--- config.mk ---
export PLATFORM = ihp-sg13g2
export DESIGN_NAME = proto245a_arb
export DESIGN_NICKNAME = d
export VERILOG_FILES = /design/src/rtl/proto245a_arb.sv
export SDC_FILE = /design/constraint.sdc
export NUM_CORES = 1
export LEC_CHECK = 0
export BUFFER_PORTS_ARGS = -buffer_cell sg13g2_buf_2
export CELL_PAD_IN_SITES_DETAIL_PLACEMENT = 2
export CELL_PAD_IN_SITES_GLOBAL_PLACEMENT = 2
export CORE_ASPECT_RATIO = 0.5
export CORE_MARGIN = 25
export CORE_UTILIZATION = 39
export DETAILED_ROUTE_END_ITERATION = 6
export PLACE_DENSITY = 0.92
export REMOVE_ABC_BUFFERS = 1
export SLEW_MARGIN = 20
export SYNTH_ARGS = -nofsm -noshare
export SYNTH_HDL_FRONTEND = slang
export SYNTH_SLANG_ARGS = --single-unit
--- constraint.sdc ---
create_clock -name ft_clk -period 4.2 [get_ports ft_clk]
set_input_delay 0.42 -clock ft_clk [delete_from_list [all_inputs] [get_ports ft_clk]]
set_output_delay 0.42 -clock ft_clk [all_outputs]
set_load 0.01 [all_outputs]
--- src/rtl/proto245a_arb.sv ---
// Asynchronous FT245-style FIFO master with programmable strobe timing,
// bursted fair RX/TX arbitration, send-immediate and word counters.
module proto245a_arb #(
  parameter int DATA_W  = 8,
  parameter int TICK_W  = 4,
  parameter int BURST_W = 4,
  parameter int CNT_W   = 32
) (
  input  logic               ft_clk,
  input  logic               ft_rst,
  input  logic               ft_rxfn,
  input  logic               ft_txen,
  input  logic [DATA_W-1:0]  ft_din,
  output logic [DATA_W-1:0]  ft_dout,
  output logic               ft_oe,
  output logic               ft_rdn,
  output logic               ft_wrn,
  output logic               ft_siwu,
  input  logic [TICK_W-1:0]  cfg_rd_ticks,
  input  logic [TICK_W-1:0]  cfg_wr_ticks,
  input  logic [TICK_W-1:0]  cfg_ta_ticks,
  input  logic [BURST_W-1:0] cfg_burst,
  output logic [DATA_W-1:0]  rx_data,
  output logic               rx_valid,
  input  logic               rx_ready,
  input  logic [DATA_W-1:0]  tx_data,
  input  logic               tx_valid,
  output logic               tx_ready,
  input  logic               siwu_req,
  output logic               busy,
  output logic [CNT_W-1:0]   rx_words,
  output logic [CNT_W-1:0]   tx_words
);

  typedef enum logic [2:0] {IDLE, RD_ACT, WR_SETUP, WR_ACT, SIWU_ACT, TA} state_t;

  localparam logic [TICK_W-1:0]  T_ONE   = TICK_W'(1);
  localparam logic [TICK_W-1:0]  T_TWO   = TICK_W'(2);
  localparam logic [TICK_W-1:0]  T_THREE = TICK_W'(3);
  localparam logic [BURST_W-1:0] B_ONE   = BURST_W'(1);
  localparam logic [BURST_W:0]   BN_ONE  = (BURST_W+1)'(1);
  localparam logic [CNT_W-1:0]   C_ONE   = CNT_W'(1);

  state_t              state_q;
  logic [TICK_W-1:0]   tick_q, rd_q, wr_q, ta_q;
  logic [BURST_W-1:0]  burst_cnt_q;
  logic                prio_q;  // 0 = RX has priority, 1 = TX
  logic                siwu_pend_q;
  logic                rxfn_s1_q, rxfn_s2_q, txen_s1_q, txen_s2_q;
  logic [DATA_W-1:0]   din_q, dout_q, rx_data_q;
  logic                rdn_q, wrn_q, siwu_q, oe_q, rx_valid_q, tx_ready_q;
  logic [CNT_W-1:0]    rx_words_q, tx_words_q;

  logic [TICK_W-1:0]   rd_eff, wr_eff, ta_eff;
  logic [BURST_W-1:0]  burst_eff, base_cnt, burst_cnt_d;
  logic [BURST_W:0]    burst_n;
  logic                rx_ok, tx_ok, go_siwu, go_rx, go_tx, flip, prio_d;

  assign rd_eff    = (cfg_rd_ticks == '0) ? T_TWO : cfg_rd_ticks;
  assign wr_eff    = (cfg_wr_ticks == '0) ? T_ONE : cfg_wr_ticks;
  assign ta_eff    = (cfg_ta_ticks < T_THREE) ? T_THREE : cfg_ta_ticks;
  assign burst_eff = (cfg_burst == '0) ? B_ONE : cfg_burst;

  assign rx_ok   = ~rxfn_s2_q & ~rx_valid_q;
  assign tx_ok   = ~txen_s2_q & tx_valid;
  assign go_siwu = siwu_pend_q & ~tx_valid;

  always_comb begin
    go_rx = 1'b0;
    go_tx = 1'b0;
    if (!go_siwu) begin
      if (rx_ok && tx_ok) begin
        go_rx = ~prio_q;
        go_tx = prio_q;
      end else begin
        go_rx = rx_ok;
        go_tx = tx_ok;
      end
    end
  end

  // Taking the non-priority direction (other side idle) restarts its burst.
  always_comb begin
    base_cnt    = (go_tx == prio_q) ? burst_cnt_q : '0;
    burst_n     = {1'b0, base_cnt} + BN_ONE;
    flip        = (burst_n >= {1'b0, burst_eff});
    prio_d      = flip ? ~go_tx : go_tx;
    burst_cnt_d = flip ? '0 : burst_n[BURST_W-1:0];
  end

  always_ff @(posedge ft_clk) begin
    if (ft_rst) begin
      state_q     <= IDLE;
      tick_q      <= '0;
      rd_q        <= T_TWO;
      wr_q        <= T_ONE;
      ta_q        <= T_THREE;
      burst_cnt_q <= '0;
      prio_q      <= 1'b0;
      siwu_pend_q <= 1'b0;
      rxfn_s1_q   <= 1'b1;
      rxfn_s2_q   <= 1'b1;
      txen_s1_q   <= 1'b1;
      txen_s2_q   <= 1'b1;
      din_q       <= '0;
      dout_q      <= '0;
      rx_data_q   <= '0;
      rdn_q       <= 1'b1;
      wrn_q       <= 1'b1;
      siwu_q      <= 1'b1;
      oe_q        <= 1'b0;
      rx_valid_q  <= 1'b0;
      tx_ready_q  <= 1'b0;
      rx_words_q  <= '0;
      tx_words_q  <= '0;
    end else begin
      rxfn_s1_q <= ft_rxfn;
      rxfn_s2_q <= rxfn_s1_q;
      txen_s1_q <= ft_txen;
      txen_s2_q <= txen_s1_q;
      din_q     <= ft_din;
      if (rx_valid_q && rx_ready) rx_valid_q <= 1'b0;

      case (state_q)
        IDLE: begin
          if (go_siwu || go_rx || go_tx) begin
            rd_q <= rd_eff;
            wr_q <= wr_eff;
            ta_q <= ta_eff;
          end
          if (go_siwu) begin
            siwu_q  <= 1'b0;
            tick_q  <= wr_eff - T_ONE;
            state_q <= SIWU_ACT;
          end else if (go_rx || go_tx) begin
            prio_q      <= prio_d;
            burst_cnt_q <= burst_cnt_d;
            if (go_rx) begin
              rdn_q   <= 1'b0;
              tick_q  <= rd_eff - T_ONE;
              state_q <= RD_ACT;
            end else begin
              tx_ready_q <= 1'b1;
              dout_q     <= tx_data;
              oe_q       <= 1'b1;
              state_q    <= WR_SETUP;
            end
          end
        end
        RD_ACT: begin
          if (tick_q == '0) begin
            rx_data_q  <= din_q;
            rx_valid_q <= 1'b1;
            rx_words_q <= rx_words_q + C_ONE;
            rdn_q      <= 1'b1;
            tick_q     <= ta_q - T_ONE;
            state_q    <= TA;
          end else begin
            tick_q <= tick_q - T_ONE;
          end
        end
        WR_SETUP: begin
          tx_ready_q <= 1'b0;
          wrn_q      <= 1'b0;
          tick_q     <= wr_q - T_ONE;
          state_q    <= WR_ACT;
        end
        WR_ACT: begin
          if (tick_q == '0) begin
            wrn_q      <= 1'b1;
            tx_words_q <= tx_words_q + C_ONE;
            tick_q     <= ta_q - T_ONE;
            state_q    <= TA;
          end else begin
            tick_q <= tick_q - T_ONE;
          end
        end
        SIWU_ACT: begin
          if (tick_q == '0) begin
            siwu_q      <= 1'b1;
            siwu_pend_q <= 1'b0;
            tick_q      <= ta_q - T_ONE;
            state_q     <= TA;
          end else begin
            tick_q <= tick_q - T_ONE;
          end
        end
        TA: begin
          // oe falls after the first TA cycle so data outlives WR# by one cycle.
          oe_q <= 1'b0;
          if (tick_q == '0) state_q <= IDLE;
          else              tick_q  <= tick_q - T_ONE;
        end
        default: state_q <= IDLE;
      endcase

      // A request arriving while one completes starts a fresh one.
      if (siwu_req) siwu_pend_q <= 1'b1;
    end
  end

  assign ft_dout  = dout_q;
  assign ft_oe    = oe_q;
  assign ft_rdn   = rdn_q;
  assign ft_wrn   = wrn_q;
  assign ft_siwu  = siwu_q;
  assign rx_data  = rx_data_q;
  assign rx_valid = rx_valid_q;
  assign tx_ready = tx_ready_q;
  assign busy     = (state_q != IDLE);
  assign rx_words = rx_words_q;
  assign tx_words = tx_words_q;

endmodule

# ---- Word-level counts from Yosys, hierarchy flattened
# Cells that the tools add are included.
dict set report classes {
  addsub 8
  multipliers 0
  n_div 0
  magnitude_cmp 2
  n_eq_ne 19
  n_shift 0
  mux 42
  bitwise_logic 11
  n_reduce_logical 33
}
# cell n
set op_table {}
lappend op_table {{$add A32 B1 Y32 const B} 2}
lappend op_table {{$mux W4} 11}
lappend op_table {{$ne A2 B2 Y1 const B} 10}
lappend op_table {{$sub A4 B1 Y4 const B} 5}
lappend op_table {{$mux W1} 19}
lappend op_table {{$logic_not A4 Y1} 4}
lappend op_table {{$pmux W4 S4} 1}
lappend op_table {{$reduce_and A4 Y1} 4}
lappend op_table {{$reduce_bool A2 Y1} 7}
lappend op_table {{$mux W3} 4}
lappend op_table {{$pmux W3 S4} 1}
lappend op_table {{$pmux W1 S2} 5}
lappend op_table {{$reduce_and A2 Y1} 5}
lappend op_table {{$reduce_and A3 Y1} 3}
lappend op_table {{$not A1 Y1} 8}
lappend op_table {{$eq A3 B2 Y1 const B} 2}
lappend op_table {{$eq A3 B3 Y1 const B} 2}
lappend op_table {{$ne A3 B3 Y1 const B} 2}
lappend op_table {{$add A4 B1 Y5 const B} 1}
lappend op_table {{$ge A5 B4 Y1} 1}
lappend op_table {{$reduce_and A5 Y1} 1}
lappend op_table {{$lt A4 B2 Y1 const B} 1}
lappend op_table {{$reduce_bool A4 Y1} 1}
lappend op_table {{$and A1 B1 Y1} 3}
lappend op_table {{other kinds (9)} 12}
dict set report totals {
  register_bits 119
  latchBits 0
  mem_bits_rw 0
  mem_bits_ro 0
  in_bits 39
  output_inout_bits 87
  wordCells 137
  n_memories 0
}

# ---- Logic depth before layout (Yosys ltp)
# Gate-level depths: netlist (run 1).
dict set report logic_depth {
  word_depth 10
  depth_mapped 11
  ltp_nobuf 9
}

# ---- Worst setup path after synthesis (run 1)
# No wires, ideal clock.
dict set report synth_timing {
  path_kind {register to register}
  startpoint {reg tick_q[0]}
  endpoint {reg rx_words_q[23], in the netlist rx_words[23]}
  setup_time_ns 0.122
  t_arrival_ns 1.549
  t_required_ns 4.078
  slack_ns 2.529
  path_stages_with_launch 10
  path_buffers 2
  synth_period_minus_slack_ns 1.671
  path_cell_list {dfrbpq_1 -> buf_8 -> or4_1 -> buf_4 -> nor4_2 -> nand4_1 -> nor3_2 -> nand4_1 -> xor2_1 -> nor2_1}
}
dict set report synth_between {
  elab_chain_len 2
}
# element line
set synth_rtl {}
lappend synth_rtl {{start, declared} 45} ;# logic [TICK_W-1:0] tick_q, rd_q, wr_q, ta_q;
lappend synth_rtl {{start signal, assigned} 133} ;# tick_q <= wr_eff - T_ONE;
lappend synth_rtl {{start signal, assigned} 140} ;# tick_q <= rd_eff - T_ONE;
lappend synth_rtl {{start signal, assigned} 156} ;# tick_q <= ta_q - T_ONE;
lappend synth_rtl {{$logic_not A4 Y1} 151} ;# if (tick_q == '0) begin
lappend synth_rtl {{$reduce_and A2 Y1 (no line)} --}
lappend synth_rtl {{end signal, assigned} 154} ;# rx_words_q <= rx_words_q + C_ONE;
lappend synth_rtl {{end, declared} 52} ;# logic [CNT_W-1:0] rx_words_q, tx_words_q;
# Every way passes these cells.
# A chain may end at the register's enable or synchronous reset.

# ---- Worst setup path after layout (run 1)
dict set report layout_timing {
  startpoint {reg tick_q[0]}
  endpoint {reg rx_words_q[13], in the netlist rx_words[13]}
}
# Same word-level chain as after synthesis.

==> results of run 1 <==
==> area by class of cell <==
class,count,area [sq um]
timing repair buffer,156,1360
clock buffer,49,1500
sequential,119,5830
multi-input combinational,486,4700
fill,1670,12300
clock inverter,9,49.0
tie,119,864
inverter,17,94.3
==> synth_stat cells <==
library cell  number
mux2_1             3
nor2b_1           18
nand4_1           19
nand3b_1           1
nand3_1           29
inv_1             16
buf_4              2
tiehi              1
nor4_2             3
a221oi_1           4
inv_2              1
buf_1             30
nor3_1            26
a21oi_1           44
nand2_1           87
or3_1              3
nor3_2             3
xnor2_1           25
a22oi_1            6
nand2b_1           9
and3_1             5
buf_2              2
nor2_1            95
o21ai_1           33
and2_1             6
dfrbpq_1         119
nor4_1             2
a21o_1             5
or4_1              1
xor2_1            44
or2_1             10
and4_1             5
buf_8              1
==> layer usage <==
| metal | share of wire, % | wire length (um) | vias to the layer above |
|---|---|---|---|
| Metal1 | - | - | 2779 |
| Metal2 | 63 | 20600 | 2825 |
| Metal3 | 35 | 11400 | 133 |
| Metal4 | 2.6 | 848 | 0 |
| Metal5 | 0 | 0 | - |
==> report_power, final <==
part	switching, mW	internal [mW]
clock network	0.489	1.13
logic	0.322	0.158
registers	0.0403	1.61
==> state kept, by name, indices dropped and copies added (netlist names), 3 cells and up <==
| signal | count |
|---|---|
| tick_q | 4 |
| state_q | 3 |
| rx_data | 8 |
| din_q | 8 |
| rx_words | 32 |
| burst_cnt_q | 4 |
| wr_q | 4 |
| ta_q | 4 |
| ft_dout | 8 |
| tx_words | 32 |
==> worst paths after layout <==
path / end / slack, ns / depth (start not counted)
setup reg to reg: rx_words[13] / 1.96 / 7
hold reg to reg: rx_data[2] / 0.29 / 2
hold / removal: din_q[4] / 0.21 / 2
setup / recovery: rx_words[13] / 1.96 / 7
==> kinds of logic (layout without fill, tap and decap cells) <==
family | Yosys count | after routing
buffers and inverters | 52 | 231
DFF | 119 | 119
AOI/OAI and AO/OA | 92 | 92
and+or+nand+nor | 322 | 322
muxes | 3 | 3
other | 1 | 119
xor gates and xnor gates | 69 | 69
==> flow_summary_export.csv, run 1 <==
group,metric,value,unit
status,status,"finished, violations left",
clocking,cts_tree,"built",
global_routing,grt_pass1_vias,6195,
global_routing,gr-usage-metal2,26.7,%
sta,drv_fanout,1,
synthesis,synth-xor-area-share,9.18,%
clocking,cts_buffer_depth,3,
worst_setup_path,crit_buf_inv,0,
global_routing,use_metal4,0.187,%
sta,setup_viol,0,
placement,gp_congestion,0.492,
global_routing,busiest_layer,"Metal2",
die,die_area,48200,sq um
synthesis,yosysTopAreaCellShare,53.4,%
worst_setup_path,worstPathCellList,"nor4_2, nand3_1, nor3_2, nor2b_1, nand3_1, xor2_1, nor2_1",
worst_setup_path,worstSetupStartpoint,"tick_q[0]",
synthesis,yosys.area_share.simple,25.2,%
layout,fin_util,53.9,%
global_routing,grt_usage,9.07,%
worst_setup_path,end_kind,"flop",
synthesis,synth_compound_area_share,8.11,%
routing,dr.pass1.iters,4,
sta,slew_headroom,80.2,%
sta,fin_skew,0.0101,ns
job,cap_viol_max_count,0,
die,row_count,30,
synthesis,synth_seq_cells,119,
routing,drt_iter0_markers,373,
status,violations,"max-fanout violations",
routing,ant_nets,0,
layout,antenna_cells,0,
clocking,cts_resized,0,
synthesis,synthMuxAreaShare,0.499,%
die,nWellTaps,0,
power,ir_drop,7.63,mV
worst_setup_path,cp_common_cell,"nand3_1",
sta,tightest_slew,0.497,ns
clocking,clock_tree.htree_level_count,5,
clocking,clk_pin_slew,0.03,ns
synthesis,synth_comb_area_leader,"simple AND/OR/NAND/NOR gates",
layout,syn2layout_area_growth,31.9,%
layout,final_common_cell,"buf_2",
sta,maxSlewViolCount,0,
synthesis,ys_types,33,
power,p_per_area,261,nW/um^2
routing,vias,5737,
layout,layout_common_cells,"125 x buf_2, 119 x dfrbpq_1, 119 x tiehi",
sta,fin_crit,2.24,ns
clocking,cts_root_buffer,"buf_8",
worst_setup_path,arrival,2.48,ns
die,core,26700,sq um
worst_setup_path,critPathMaxFanout,8,
layout,instances_no_fill,955,
power,total_power,3.76,mW
global_routing,grt-ovfl-total,0,
clocking,clkSinkCount,119,
die,top_level_ports,126,
sta,rsz0062_at_grt,"no",
worst_hold_path,min_from,"ft_din[4]",
global_routing,antenna_found_initial,0,
placement,place_ws,2.13,ns
clocking,cts_buffers,49,
sta,setup_tns,0,ns
routing,route.detailed.drc,0,
worst_setup_path,worstSetupStartpointType,"flop",
clocking,clk_latency,0.37,ns
global_routing,use_metal3,11.1,%
sta,period_share,53.4,%
placement,dp_hpwl,20.8,mm
global_routing,grt_pass1_wl,49.9,mm
worst_setup_path,cp.required,4.44,ns
sta,timing.final.ws_setup,1.96,ns
routing,wl_per_cell,34.4,um
worst_setup_path,cpLargestDelayFamily,"simple AND/OR/NAND/NOR gates",
synthesis,avgSynthCellArea,16.6,sq um
worst_setup_path,cp_slowest_cell,"nor4_2",
sta,hold_violations,0,
die,initial_core_util,40.8,%
synthesis,netlist_instances,658,
synthesis,synth_area_leaders,"dfrbpq_1 53%, nor2_1 6.3%, xor2_1 5.9%",
global_routing,grt_max_degree,17,
synthesis,syn_area,10900,sq um
sta,hold_ws,0.211,ns
placement,place_area,12800,sq um
worst_setup_path,reg2reg_from,"tick_q[0]",
layout,fin_area,14400,sq um
worst_setup_path,crit_path_max_incr_delay,0.46,ns
synthesis,yosysTopAreaCell,"dfrbpq_1",
power,leakagePower,837,nW
routing,wl,32.8,mm
die,die_w,287,um
synthesis,yosysSeqAreaShare,53.4,%
worst_hold_path,hold_path.class,"in -> reg",
layout,layout-drive-gt1-share,19.0,%
layout,nets,987,
placement,dp_cells,897,
placement,io_buffers,125,
routing,vias_per_cell,6.01,
clocking,postCtsSetupBuffers,0,
clocking,hold_buffers,0,
synthesis,yosysWarnings,1,
sta,fmax,446,MHz
die,die_h,168,um
worst_setup_path,worstSetupPathType,"reg -> reg",
Power figures use the tool's default switching activity.
==> inputs of run 2 (changes only) <==
CORE_UTILIZATION = 33   (was 39)
PLACE_DENSITY = 0.84   (was 0.92)
clock period = 1.9 ns   (was 4.2 ns; I/O delays follow)
==> flow_summary_export.csv, run 2 (synthesis results as in run 1) <==
group,metric,value,unit
die,top_level_ports,126,
sta,fin_skew,0.0105,ns
die,initial_core_util,34.1,%
layout,layout-drive-gt1-share,19.2,%
layout,syn2layout_area_growth,36.2,%
die,nWellTaps,0,
status,status,"finished, violations left",
layout,final_common_cell,"buf_2",
worst_setup_path,end_kind,"flop",
worst_setup_path,critPathMaxFanout,6,
status,violations,"max-fanout violations, negative setup slack",
routing,vias,5928,
power,switching_power,1.90,mW
routing,dr.pass1.iters,4,
sta,hold_ws,0.0167,ns
worst_setup_path,cp.required,2.14,ns
clocking,cts_buffer_depth,3,
routing,vias_per_cell,5.98,
power,leakagePower,1150,nW
power,p_int,6.45,mW
die,row_count,33,
worst_hold_path,hold_path.class,"in -> reg",
sta,tightest_slew,0.406,ns
routing,wl,34.8,mm
power,p_comb_share,13.1,%
job,cap_viol_max_count,0,
clocking,cts_buffers,49,
layout,antenna_cells,0,
worst_setup_path,reg2regPathDepth,8,
routing,wl_per_cell,35.1,um
global_routing,grt_usage,7.84,%
sta,fin_crit,1.91,ns
clocking,cts_root_buffer,"buf_8",
sta,slew_headroom,83.8,%
layout,layout_common_cells,"129 x buf_2, 119 x dfrbpq_1, 119 x tiehi",
worst_setup_path,worstSetupPathType,"reg -> reg",
layout,fin_util,46.5,%
sta,maxSlewViolCount,0,
die,die_w,307,um
sta,period_share,100,%
routing,drt_iter0_markers,391,
global_routing,antenna_found_initial,0,
clocking,clkSinkCount,119,
global_routing,grt-ovfl-total,0,
layout,fillCellCount,2043,
power,p_clk_share,43.1,%
die,die_area,54900,sq um
sta,setup_viol,2,
power,switching_share,22.7,%
clocking,clock_tree.htree_level_count,5,
power,p_per_area,561,nW/um^2
worst_hold_path,worstHoldPathCells,3,
clocking,clk_latency,0.37,ns
die,core,32000,sq um
clocking,cts_tree,"built",
routing,ant_nets,0,
sta,hold_violations,0,
worst_setup_path,arrival,2.15,ns
power,ir_drop,12.1,mV
sta,timing.final.ws_setup,-0.00664,ns
placement,gp_congestion,0.476,
layout,regArea,5830,sq um
layout,nets,1023,
worst_setup_path,worstSetupStartpointType,"flop",
layout,multiInputGateArea,4720,sq um
global_routing,grt_pass1_vias,6170,
sta,fmax,524,MHz
placement,io_buffers,125,
clocking,clk_pin_slew,0.03,ns
global_routing,grt_pass1_wl,48.6,mm
die,die_h,179,um
routing,route.detailed.drc,0,
global_routing,grt_max_degree,17,
placement,dp_hpwl,21.0,mm
power,pwr-share-seq,43.7,%
sta,drv_fanout,1,
==> run 2: cell count changes in the layout (fill, tap and decap cells not counted) <==
cell           before  now
nor2_1             95   93
dlygate4sd3_1       0   18
buf_1              31   44
nor4_2              3    4
nor2b_1            18   17
nor4_1              2    1
buf_8              33   34
nor2b_2             0    1
buf_2             125  129
nor2_2              0    2
==> run 2: metrics by stage <==
| stage | setup WS [ns] | setup TNS (ns) | power (mW) | cell area (sq um) | std cells |
|---|---|---|---|---|---|
| floorplan | 0.234 | 0 | 4.25 | 11500 | 741 |
| global placement | 0.172 | 0 | 4.60 | 12900 | 904 |
| detailed placement | 0.0663 | 0 | 4.63 | 12900 | 904 |
| CTS | 0.00643 | 0 | 8.23 | 14700 | 980 |
| global route | -0.182 | -0.613 | 8.65 | 14900 | 991 |
| finish | -0.00664 | -0.0131 | 8.35 | 14900 | 991 |
==> run 2: worst paths after layout <==
kind / start / end / slack (ns)
max: tick_q[2] / rx_words[31] / -0.007
min: cfg_ta_ticks[2] / ta_q[2] / 0.02
max reg2reg: tick_q[2] / rx_words[31] / -0.007
min reg2reg: din_q[0] / rx_data[0] / 0.29
==> run 2: routing by layer <==
metal   wire, um  GRT usage, %
Metal2     22200          23.5
Metal4      1010        0.0960
Metal3     11600          9.45
Metal5         0             0
==> run 2: cell type report <==
type	count	share of cell area, %
clock buffers	49	10.1
repair buffers	192	12.2
tie cells	119	5.81
inverters	17	0.635
clock inverters	9	0.330
multi-input cells	486	31.7
flip-flops and latches	119	39.2
==> run 2: repair_timing <==
action | CTS | global route
endpoints found under the setup margin | 0 | 20
endpoints found under the hold margin | 18 | 0
hold buffers | 18 | 0
setup buffers | 0 | 11
gates resized for setup | 0 | 4
==> run 2: critical path: stages (launching register included) <==
cell	delay, ns
dfrbpq_1	0.24
or4_1	0.33
nor4_2	0.13
buf_2	0.14
nand4_1	0.20
nor4_2	0.27
nand4_1	0.23
xor2_1	0.16
nor2_1	0.09
==> run 2: power by group through the flow <==
stage          clock network (mW)  registers [mW]  logic, mW
5_1_grt                      3.78            3.66       1.21
3_5_place_dp                    0            3.66      0.975
6_report                     3.60            3.65       1.10
4_1_cts                      3.57            3.64       1.02
3_3_place_gp                    0            3.65      0.946
2_1_floorplan                   0            3.67      0.582
